--- config.mk ---
export PLATFORM = asap7
export DESIGN_NAME = imem_access_arbiter
export DESIGN_NICKNAME = d
export VERILOG_FILES = /design/src/rtl/imem_arb_pkg.sv /design/src/rtl/imem_access_arbiter.sv
export SDC_FILE = /design/constraint.sdc
export NUM_CORES = 1
export LEC_CHECK = 0
export BUFFER_PORTS_ARGS = -buffer_cell BUFx3_ASAP7_75t_R
export CAP_MARGIN = 20
export CORE_MARGIN = 1
export CORE_UTILIZATION = 37
export CORNER = TC
export DETAILED_ROUTE_END_ITERATION = 12
export PLACE_DENSITY = 0.86
export SYNTH_ARGS = -nofsm -noshare
export SYNTH_HDL_FRONTEND = slang
export SYNTH_SLANG_ARGS = --single-unit
--- constraint.sdc ---
# times in ps, capacitances in fF
create_clock -name CLK -period 245 [get_ports CLK]
set_input_delay 12.25 -clock CLK [delete_from_list [all_inputs] [get_ports CLK]]
set_output_delay 12.25 -clock CLK [all_outputs]
set_load 0.5 [all_outputs]
--- src/rtl/imem_arb_pkg.sv ---
// rtl/imem_arb_pkg.sv - shared types and defaults for the instruction-memory access arbiter
package imem_arb_pkg;

  // Default instruction-memory word-address width (64 words)
  localparam int unsigned IMEM_ADDR_W = 6;

  // Arbiter ownership states
  typedef enum logic [1:0] {
    RUN     = 2'd0,
    DRAIN   = 2'd1,
    LOAD    = 2'd2,
    RESTART = 2'd3
  } arb_state_t;

endpackage

--- src/rtl/imem_access_arbiter.sv ---
// rtl/imem_access_arbiter.sv - shares the instruction memory between fetch and the program loader
module imem_access_arbiter
  import imem_arb_pkg::*;
#(
  parameter int unsigned ADDR_W    = IMEM_ADDR_W,
  parameter int unsigned DRAIN_CYC = 4,
  parameter logic [31:0] START_PC  = 32'h0
) (
  input  logic              CLK,
  input  logic              reset,
  input  logic [ADDR_W-1:0] fetch_addr,
  input  logic              ld_req,
  input  logic              ld_valid,
  input  logic [ADDR_W-1:0] ld_addr,
  input  logic [31:0]       ld_wdata,
  input  logic              ld_last,
  output logic              ld_ready,
  output logic              ld_grant,
  output logic [ADDR_W-1:0] imem_addr,
  output logic              imem_we,
  output logic [31:0]       imem_wdata,
  output logic              StallF,
  output logic              FlushD,
  output logic              pc_restart,
  output logic [31:0]       pc_restart_addr,
  output logic [ADDR_W:0]   words_written,
  output logic              busy
);

  // Drain counter runs 0..DRAIN_CYC-1; keep at least one bit for DRAIN_CYC == 1
  localparam int unsigned       CNT_W    = (DRAIN_CYC > 1) ? $clog2(DRAIN_CYC) : 1;
  localparam logic [CNT_W-1:0]  CNT_LAST = CNT_W'(DRAIN_CYC - 1);
  localparam logic [CNT_W-1:0]  CNT_ONE  = CNT_W'(1);
  localparam logic [ADDR_W:0]   WW_ONE   = {{ADDR_W{1'b0}}, 1'b1};

  arb_state_t        state_q, state_d;
  logic [CNT_W-1:0]  cnt_q, cnt_d;
  logic [ADDR_W:0]   ww_q, ww_d;
  logic              accept;

  // A loader word is taken whenever it is offered while the loader owns the memory
  assign accept = (state_q == LOAD) && ld_valid;

  // State, drain counter and word count registers with synchronous reset
  always_ff @(posedge CLK) begin
    if (reset) begin
      state_q <= RUN;
      cnt_q   <= '0;
      ww_q    <= '0;
    end else begin
      state_q <= state_d;
      cnt_q   <= cnt_d;
      ww_q    <= ww_d;
    end
  end

  // Next-state: halt fetch, drain the pipe, grant the loader, then restart fetch
  always_comb begin
    state_d = state_q;
    cnt_d   = cnt_q;
    ww_d    = ww_q;
    unique case (state_q)
      RUN: begin
        if (ld_req) begin
          state_d = DRAIN;
          cnt_d   = '0;
          ww_d    = '0;
        end
      end
      DRAIN: begin
        cnt_d = cnt_q + CNT_ONE;
        if (cnt_q == CNT_LAST) begin
          state_d = LOAD;
        end
      end
      LOAD: begin
        // The MSB is only set at exactly 2^ADDR_W, so it marks saturation
        if (accept && !ww_q[ADDR_W]) begin
          ww_d = ww_q + WW_ONE;
        end
        // A dropped request aborts the load; words already written are kept
        if ((accept && ld_last) || !ld_req) begin
          state_d = RESTART;
        end
      end
      RESTART: begin
        state_d = RUN;
      end
      default: begin
        state_d = RUN;
      end
    endcase
  end

  // Outputs: Moore from state, except the memory port which follows the loader in LOAD
  always_comb begin
    ld_ready   = 1'b0;
    ld_grant   = 1'b0;
    imem_addr  = fetch_addr;
    imem_we    = 1'b0;
    imem_wdata = 32'h0;
    StallF     = 1'b0;
    FlushD     = 1'b0;
    pc_restart = 1'b0;
    busy       = (state_q != RUN);
    unique case (state_q)
      RUN: begin
      end
      DRAIN: begin
        StallF = 1'b1;
        FlushD = 1'b1;
      end
      LOAD: begin
        StallF     = 1'b1;
        FlushD     = 1'b1;
        ld_grant   = 1'b1;
        ld_ready   = 1'b1;
        imem_addr  = ld_addr;
        imem_wdata = ld_wdata;
        // A write landing in a reset cycle must not reach the memory
        imem_we    = accept && !reset;
      end
      RESTART: begin
        FlushD     = 1'b1;
        pc_restart = 1'b1;
      end
      default: begin
      end
    endcase
  end

  assign pc_restart_addr = START_PC;
  assign words_written   = ww_q;

endmodule

==> results.json, run 1 <==
{
  "outcome": "complete, no violations",
  "end_kind": "output port",
  "multiInputGateArea_um2": 9.03,
  "tritoncts": "built",
  "r2r_slack_ps": 18,
  "vias": 1753,
  "worstHoldStart": "ld_req",
  "cts_root_buf": "BUFx2",
  "final-seq-area_um2": 3.21,
  "coreArea_um2": 42.3,
  "holdPathEnd": "state_q[0]",
  "worstPathRequired_ps": 233,
  "yosys_warnings": 1,
  "n_fill_cell": 270,
  "cts_made_buffers": 3,
  "start_util": 0.382,
  "syn-cell-area_um2": 16.2,
  "cts_sinks": 11,
  "period_needed_ps": 238,
  "rsz0062_at_grt": "yes",
  "cp_num_buf_inv": 3,
  "antenna_left": 0,
  "reg2reg_depth": 6,
  "io_pins": 133,
  "ys_ff_latch": 11,
  "clk-insertion-delay-late_ps": 40,
  "min_path_type": "input port to flip-flop",
  "wl_m4_um": 72,
  "cp_top_family": "buffers and inverters",
  "pre_cts_slack_ps": 21.7,
  "dp.cells": 304,
  "m2_length_um": 200,
  "cts_htree_levels": 1,
  "grt_pass1_wl_um": 775,
  "fin_nets": 315,
  "crit_chain": "BUFx10, NAND2x2, INVx1, AND3x1, BUFx3",
  "worstPathArrival_ps": 226,
  "netlist_instances": 164,
  "fin_ws_ps": 7.18,
  "worst_pin_slew_ps": 55.9,
  "worst_clock_skew_ps": 2.71,
  "max_freq_mhz": 4200,
  "die_h_um": 8.61,
  "crit_path_start_kind": "flip-flop",
  "setup_viol_count_final": 0,
  "grt_pass1_vias": 1672,
  "power_density_mw_per_mm2": 5160,
  "rows": 24,
  "r2r_end": "words_written[5]",
  "wl_per_cell_um": 1.61,
  "p_total_mw": 0.133,
  "die_w_um": 8.61,
  "portBuffers": 100,
  "instances_no_fill": 313,
  "avgSynthCellArea_um2": 0.0985,
  "routed_wl_um": 504,
  "clkTransAtPathRegs_ps": 21,
  "grt_max_degree": 49,
  "p_leak_nw": 29.1,
  "crit_fanout": 24,
  "hold_slack_ps": 10.8,
  "grtUsageTotal": 0.0804,
  "hold_viol": 0,
  "cpPeakStageDelay_ps": 62,
  "place.gp.congestion": 0.553,
  "criticalPathCategory": "flip-flop to output port",
  "drive_gt1_frac": 0.513,
  "routed-wl-m3_um": 200,
  "grt-ovfl-total": 0,
  "via_per_inst": 5.60,
  "first_pass_iters": 4,
  "dieArea_um2": 74.1,
  "clock_path_buffers": 2,
  "slowest_stage": "DFFHQNx1",
  "drcViolationCount": 0,
  "drv_cap": 0,
  "drv_slew": 0,
  "placed_area_um2": 25.0,
  "r2r-start": "state_q[1]",
  "min_path_cells": 3,
  "ir_drop_uv": 1410,
  "yosysSeqAreaShare": 0.199,
  "hpwl_um": 420,
  "diodes": 0,
  "area_growth_pct": 59.7,
  "ys_types": 24,
  "period_share": 0.971,
  "post-route-cell-area_um2": 25.8,
  "slew_headroom": 0.825,
  "drt_iter0_drc": 45
}
-- cells by family (layout without fill, tap and decap cells) --
kind of cell | after synthesis | after routing | synth area share
simple gates | 64 | 64 | 0.359
buf+inv | 58 | 128 | 0.244
compound gates | 29 | 29 | 0.186
flops | 11 | 11 | 0.199
other cells | 1 | 32 | 0.00271
xor+xnor | 1 | 1 | 0.00993
-- layout by cell type, fill, tap and decap left out --
cell        n
AND3x1     42
OR5x1       1
BUFx6f      1
OA211x2     4
TIELOx1    32
AND4x1      1
DFFHQNx1   11
BUFx2       6
BUFx4       1
OR4x2       3
INVx1      12
BUFx3     105
NAND2x2     2
NAND2x1     4
INVx2       1
BUFx4f      1
OR2x2       2
XOR2x2      1
AO21x1      9
AOI21x1     2
BUFx10      1
OR4x1       1
AO21x2      1
OA21x2      7
NOR2x1      4
OAI21x1     6
OR3x1       4
-- report_power, final --
group          leakage [nW]  total (mW)  internal, mW  switching, mW
Clock                 0.273      0.0343        0.0165         0.0178
Sequential             2.42      0.0552        0.0540        0.00120
Combinational          26.4      0.0438        0.0255         0.0182
Total                  29.1       0.133        0.0960         0.0372
-- routing by layer --
layer	GRT usage	vias to the layer above	share of wire
M7	0	-	0
M6	0	0	0
M5	0.0293	0	0.060
M4	0.0417	53	0.14
M3	0.134	178	0.40
M2	0.189	828	0.40
M1	-	694	-
-- worst register-to-register path, stage by stage (launching register included) --
cell	delay (ps)
DFFHQNx1	59
BUFx3	28
BUFx6f	21
NAND2x1	13
OA21x2	42
OA211x2	39
AO21x2	16
-- worst max-delay path by stage --
| stage | start | endpoint | slack [ps] | depth (start not counted) |
|---|---|---|---|---|
| 2_1_floorplan | state_q[0] | words_written[6] | 23 | 4 |
| 3_3_place_gp | words_written[3] | words_written[6] | 25 | 4 |
| 3_5_place_dp | state_q[1] | words_written[5] | 22 | 5 |
| 4_1_cts | state_q[0] | imem_we | 0.6 | 5 |
| 5_1_grt | state_q[0] | imem_we | -3 | 5 |
| 6_report | state_q[0] | imem_we | 7 | 5 |
-- stage by stage --
step                 util  TNS (ps)
finish              0.610         0
global route        0.610     -2.90
CTS                 0.604         0
detailed placement  0.591         0
global placement    0.591         0
floorplan               -         0
-- what timing repair did --
item | in CTS | in global routing
resized for setup | 1 | 1
setup buffers | 1 | 1
setup endpoints to repair | 9 | 7
cloned | 0 | 1
hold buffers | 2 | 0
hold endpoints to repair | 2 | 0
pin swaps | 0 | 0
-- sequential cells by signal, summed over array words and instances (netlist names) --
register	flops
words_written	7
cnt_q	2
state_q	2
-- synthesized netlist by cell type --
library cell | instances | share of area
AND3x1 | 42 | 0.23
AND4x1 | 1 | 0.0063
AO21x1 | 9 | 0.049
AO21x2 | 1 | 0.0063
AOI21x1 | 2 | 0.014
BUFx2 | 42 | 0.19
BUFx3 | 2 | 0.011
BUFx4f | 1 | 0.0072
DFFHQNx1 | 11 | 0.20
INVx1 | 12 | 0.032
INVx2 | 1 | 0.0036
NAND2x1 | 5 | 0.027
NAND2x2 | 1 | 0.0090
NOR2x1 | 4 | 0.022
OA211x2 | 4 | 0.029
OA21x2 | 7 | 0.044
OAI21x1 | 6 | 0.043
OR2x2 | 2 | 0.011
OR3x1 | 4 | 0.022
OR4x1 | 1 | 0.0063
OR4x2 | 3 | 0.022
OR5x1 | 1 | 0.0072
TIELOx1 | 1 | 0.0027
XOR2x2 | 1 | 0.0099
-- area by class of cell --
cell class,instances,share of cell area
well taps,48,0.0542
inverters,13,0.0226
tie cells,32,0.0542
multi-input cells,94,0.350
repair buffers,111,0.384
clock buffers,4,0.0113
flip-flops and latches,11,0.124
Note: power is estimated with default switching activity, not from simulation.
==> run 2, diff against run 1 <==
--- a/config.mk
+++ b/config.mk
@@ -11,7 +11,7 @@
 export CORE_UTILIZATION = 37
 export CORNER = TC
 export DETAILED_ROUTE_END_ITERATION = 12
-export PLACE_DENSITY = 0.86
+export PLACE_DENSITY_LB_ADDON = 0.1
 export SYNTH_ARGS = -nofsm -noshare
 export SYNTH_HDL_FRONTEND = slang
 export SYNTH_SLANG_ARGS = --single-unit
==> run 2 against run 1 <==
Clock power barely moved. Sequential power barely moved. Count of clock-buffer cells in the layout did not move. Clock skew fell by 0.35 ps.
==> results.json, run 2 (synthesized netlist as in run 1, its figures left out) <==
{
  "outcome": "complete, no violations",
  "r2r_slack_ps": 15,
  "wl_m4_um": 55,
  "crit_top_cell": "BUFx3",
  "wl_per_cell_um": 1.60,
  "antenna_left": 0,
  "start_util": 0.382,
  "hpwl_um": 418,
  "via_per_inst": 5.45,
  "area_growth_pct": 59.0,
  "final_cell_mix": "106 x BUFx3, 42 x AND3x1, 32 x TIELOx1, 12 x INVx1, 10 x DFFHQNx1",
  "cpPeakStageDelay_ps": 59,
  "worstPathRequired_ps": 233,
  "drive_gt1_frac": 0.513,
  "grt_max_degree": 31,
  "grtUsageTotal": 0.0803,
  "swShare": 0.281,
  "tritoncts": "built",
  "vias": 1705,
  "p_total_mw": 0.132,
  "m3_usage": 0.143,
  "combPwrFrac": 0.323,
  "crit_path_start_kind": "flip-flop",
  "diodes": 0,
  "internal_power_mw": 0.0952,
  "grt_busiest_layer": "M2",
  "cp_top_family": "buffers and inverters",
  "r2r-start": "state_q[1]",
  "setup_viol_count_final": 0,
  "period_share": 0.957,
  "rsz0062_at_grt": "no",
  "routed-wl-m3_um": 212,
  "clock_path_buffers": 2,
  "p_seq_frac": 0.416,
  "max_freq_mhz": 4270,
  "min_path_type": "input port to flip-flop",
  "drt_iter0_drc": 18,
  "crit_fanout": 30,
  "die_h_um": 8.61,
  "post-route-cell-area_um2": 25.7,
  "drv_slew": 0,
  "drv_cap": 0,
  "crit_chain": "BUFx6f, NAND2x1, BUFx3, AO21x1, BUFx3",
  "grt_pass1_vias": 1607,
  "cts_made_buffers": 3,
  "io_pins": 133,
  "cts_root_buf": "BUFx2",
  "switchingPower_mw": 0.0372,
  "power_frac_clock": 0.261,
  "hold_viol": 0,
  "slowest_stage": "DFFHQNx1",
  "drcViolationCount": 0,
  "clk-insertion-delay-late_ps": 40,
  "grt_pass1_wl_um": 780,
  "m2_length_um": 201,
  "period_needed_ps": 234,
  "power_density_mw_per_mm2": 5150,
  "criticalPathCategory": "flip-flop to output port",
  "end_kind": "output port",
  "routed_wl_um": 502,
  "dieArea_um2": 74.1,
  "cp_num_buf_inv": 3,
  "coreArea_um2": 42.3,
  "pre_cts_slack_ps": 17.2,
  "ir_drop_uv": 1100,
  "worstPathArrival_ps": 222,
  "fin_nets": 315,
  "rows": 24,
  "m4_usage": 0.0362,
  "startpoint": "state_q[0]",
  "die_w_um": 8.61,
  "cts_sinks": 11,
  "worst_clock_skew_ps": 2.36,
  "p_leak_nw": 28.9,
  "cts_htree_levels": 1,
  "clkTransAtPathRegs_ps": 21,
  "fin_ws_ps": 10.6,
  "slew_headroom": 0.827,
  "place.gp.congestion": 0.521,
  "portBuffers": 100,
  "grt-ovfl-total": 0,
  "final_common_cell": "BUFx3",
  "largest_register_ffs": 7,
  "worst_pin_slew_ps": 55.2,
  "first_pass_iters": 3,
  "use_m2": 0.181,
  "placed_area_um2": 25.1,
  "worstHoldStart": "ld_req",
  "finalSetupTns_ps": 0
}
[run 2: changes by cell type in the layout (fill, tap and decap cells not counted)]
cell and change:
BUFx10 -1, INVx4 +1, BUFx4 -1, NAND2x1 +1
BUFx3 +1, BUFx4f +1, DFFHQNx1 -1, DFFHQNx2 +1
NAND2x2 -1, INVx2 -1
[run 2: path summary, 6_finish.rpt]
kind              cells past startpoint               end
setup reg to reg                      6  words_written[5]
hold / removal                        3        state_q[0]
hold reg to reg                       1  words_written[6]
setup / recovery                      5      imem_addr[3]
[run 2: repair_timing]
item,CTS,global route
endpoints found under the hold margin,2,0
setup buffers,1,0
setup endpoints to repair,34,20
resized for setup,3,2
hold buffers,2,0
[run 2: final cells by class]
type                    count  area, um^2
clock buffers               4       0.292
fillers                   275        16.7
inverters                  13       0.612
multi-input cells          94        8.97
flip-flops and latches     11        3.22
well taps                  48        1.40
tie cells                  32        1.40
repair buffers            111        9.80
[run 2: worst reg2reg max path, stage delays in order, from the launching register on]
cell      delay, ps
DFFHQNx2         66
BUFx3            28
BUFx3            23
NAND2x2          13
OA21x2           33
OA211x2          39
AO21x2           26
[run 2: power by group through the flow]
stage / Combinational, mW / Sequential, mW / Clock (mW)
6_report: 0.0428 / 0.0551 / 0.0345
5_1_grt: 0.0452 / 0.0551 / 0.0368
4_1_cts: 0.0423 / 0.0551 / 0.0350
3_5_place_dp: 0.0416 / 0.0572 / 0
3_3_place_gp: 0.0414 / 0.0572 / 0
2_1_floorplan: 0.0264 / 0.0574 / 0
[run 2: metrics by stage]
stage,hold WS [ps],util,cells
3_5_place_dp,26.2,0.592,306
5_1_grt,8.56,0.607,313
3_3_place_gp,25.6,0.592,306
2_1_floorplan,6.96,-,195
4_1_cts,9.64,0.605,313
6_report,10.1,0.607,313
[run 2: layer usage]
metal  up-vias  part of all wire
M2         783              0.40
M5           0             0.066
M3         157              0.42
M6           0                 0
M4          71              0.11
M7           -                 0
M1         694                 -
==> run 3, diff against run 2 <==
--- a/config.mk
+++ b/config.mk
@@ -5,12 +5,13 @@
 export SDC_FILE = /design/constraint.sdc
 export NUM_CORES = 1
 export LEC_CHECK = 0
-export BUFFER_PORTS_ARGS = -buffer_cell BUFx3_ASAP7_75t_R
 export CAP_MARGIN = 20
 export CORE_MARGIN = 1
-export CORE_UTILIZATION = 37
+export CORE_UTILIZATION = 55
 export CORNER = TC
+export CTS_CLUSTER_SIZE = 12
 export DETAILED_ROUTE_END_ITERATION = 12
+export DONT_BUFFER_PORTS = 1
 export PLACE_DENSITY_LB_ADDON = 0.1
 export SYNTH_ARGS = -nofsm -noshare
 export SYNTH_HDL_FRONTEND = slang
==> run 3 against run 2 <==
Clock skew increased by 0.25 ps. Largest cell class is now multi-input combinational cells. Final cell count shrank 35%. Worst hold slack got worse by 4.9 ps. Via count shrank 21%. Worst setup slack better by 4.0 ps. Power is 16% lower. Critical endpoint is now ld_grant. Largest power group unchanged. First-iteration DRC count is 33% lower. Routed wire length decreased by 19%.
==> results.json, run 3 (synthesized netlist as in run 1, its figures left out) <==
{
  "clock_path_buffers": 2,
  "period_needed_ps": 230,
  "tritoncts": "built",
  "drv_cap": 0,
  "cts_made_buffers": 3,
  "min_path_type": "input port to flip-flop",
  "use_m2": 0.180,
  "p_leak_nw": 14.6,
  "largest_register_ffs": 7,
  "drv_slew": 0,
  "cp_top_family": "buffers and inverters",
  "n_fill_cell": 177,
  "cts_sinks": 11,
  "m3_usage": 0.118,
  "slowest_stage": "DFFHQNx1",
  "drive_gt1_frac": 0.229,
  "dieArea_um2": 55.0,
  "ir_drop_uv": 2430,
  "first_pass_iters": 3,
  "criticalPathCategory": "flip-flop to output port",
  "portBuffers": 0,
  "hpwl_um": 334,
  "power_density_mw_per_mm2": 6590,
  "worstPathRequired_ps": 233,
  "drt_iter0_drc": 12,
  "final_common_cell": "AND3x1",
  "setup_viol_count_final": 0,
  "die_w_um": 7.42,
  "max_freq_mhz": 4340,
  "drcViolationCount": 0,
  "vias": 1345,
  "p_total_mw": 0.111,
  "hold_viol": 0,
  "clkTransAtPathRegs_ps": 21,
  "die_h_um": 7.42,
  "r2r-start": "state_q[0]",
  "coreArea_um2": 27.4,
  "rows": 19,
  "grt_pass1_vias": 1292,
  "io_pins": 133,
  "diodes": 0,
  "via_per_inst": 6.59,
  "worst_clock_skew_ps": 2.61,
  "fin_nets": 216,
  "m4_usage": 0.0572,
  "finalSetupTns_ps": 0,
  "antenna_left": 0,
  "end_kind": "output port",
  "routed_wl_um": 407,
  "slew_headroom": 0.828,
  "clk-insertion-delay-late_ps": 40,
  "cts_htree_levels": 1,
  "rsz0062_at_grt": "no",
  "grtUsageTotal": 0.0833,
  "grt_pass1_wl_um": 616,
  "final_cell_mix": "42 x AND3x1, 32 x TIELOx1, 12 x INVx1, 10 x DFFHQNx1",
  "crit_fanout": 48,
  "grt_busiest_layer": "M2",
  "final-seq-area_um2": 3.22,
  "grt_max_degree": 49,
  "startpoint": "state_q[0]",
  "worstHoldStart": "ld_req",
  "crit_chain": "BUFx10, NAND2x2, INVx1, BUFx3",
  "crit_path_start_kind": "flip-flop",
  "place.gp.congestion": 0.513,
  "wl_per_cell_um": 2.00,
  "start_util": 0.589,
  "area_growth_pct": 3.88,
  "cpPeakStageDelay_ps": 59,
  "period_share": 0.940,
  "cp_num_buf_inv": 3,
  "worstPathArrival_ps": 218,
  "grt-ovfl-total": 0,
  "worst_pin_slew_ps": 55.0,
  "outcome": "complete, no violations",
  "multiInputGateArea_um2": 9.03,
  "cts_root_buf": "BUFx2"
}
[run 3: cell types whose count changed in the layout (fill, tap and decap cells not counted), sizes merged]
cell  before  now
BUF      115   16
[run 3: power breakdown]
part           leakage (nW)  switching, mW  internal (mW)  total (mW)
clock                 0.273         0.0178         0.0165      0.0343
combinational          11.9         0.0138        0.00742      0.0212
sequential             2.48        0.00113         0.0540      0.0551
[run 3: layer usage]
layer,vias up,wire (um)
M1,496,-
M2,626,139
M3,156,147
M4,67,70
M5,0,49
M6,0,0
M7,-,0
[run 3: cell type report]
cell class	count	area share
Clock buffer	4	0.0174
Sequential cell	11	0.192
Multi-Input combinational cell	94	0.538
Tap cell	38	0.0660
Inverter	13	0.0348
Timing Repair Buffer	12	0.0686
Tie cell	32	0.0834
[run 3: path summary, 6_finish.rpt]
kind | cells after the start | end | slack [ps]
setup reg to reg | 5 | words_written[5] | 16
hold / removal | 3 | cnt_q[0] | 5
setup / recovery | 4 | ld_grant | 15
hold reg to reg | 1 | words_written[6] | 61
[run 3: timing repair]
item / 4_1_cts / 5_1_grt
setup buffers: 0 / 1
hold buffers: 5 / 0
endpoints found under the hold margin: 5 / 0
setup endpoints to repair: 0 / 9
resized for setup: 0 / 2
[run 3: worst register-to-register path: cells and delay by family (launching register included)]
family | cells | stage delay [ps]
AND/OR/NAND/NOR | 1 | 30
AO/OA/AOI/OAI | 3 | 98
buffers and inverters | 1 | 38
flip-flops | 1 | 60
[run 3: metrics by stage]
step           setup WS [ps]  hold WS, ps  cell area, um^2  instances   util
6_report                14.6         5.18             16.8        204  0.612
5_1_grt                 7.88         4.45             16.8        204  0.612
4_1_cts                0.897         5.16             16.6        203  0.606
3_5_place_dp            22.2         7.68             16.0        194  0.582
3_3_place_gp            23.7         7.37             16.0        194  0.582
2_1_floorplan           22.8         6.96             17.5        195      -
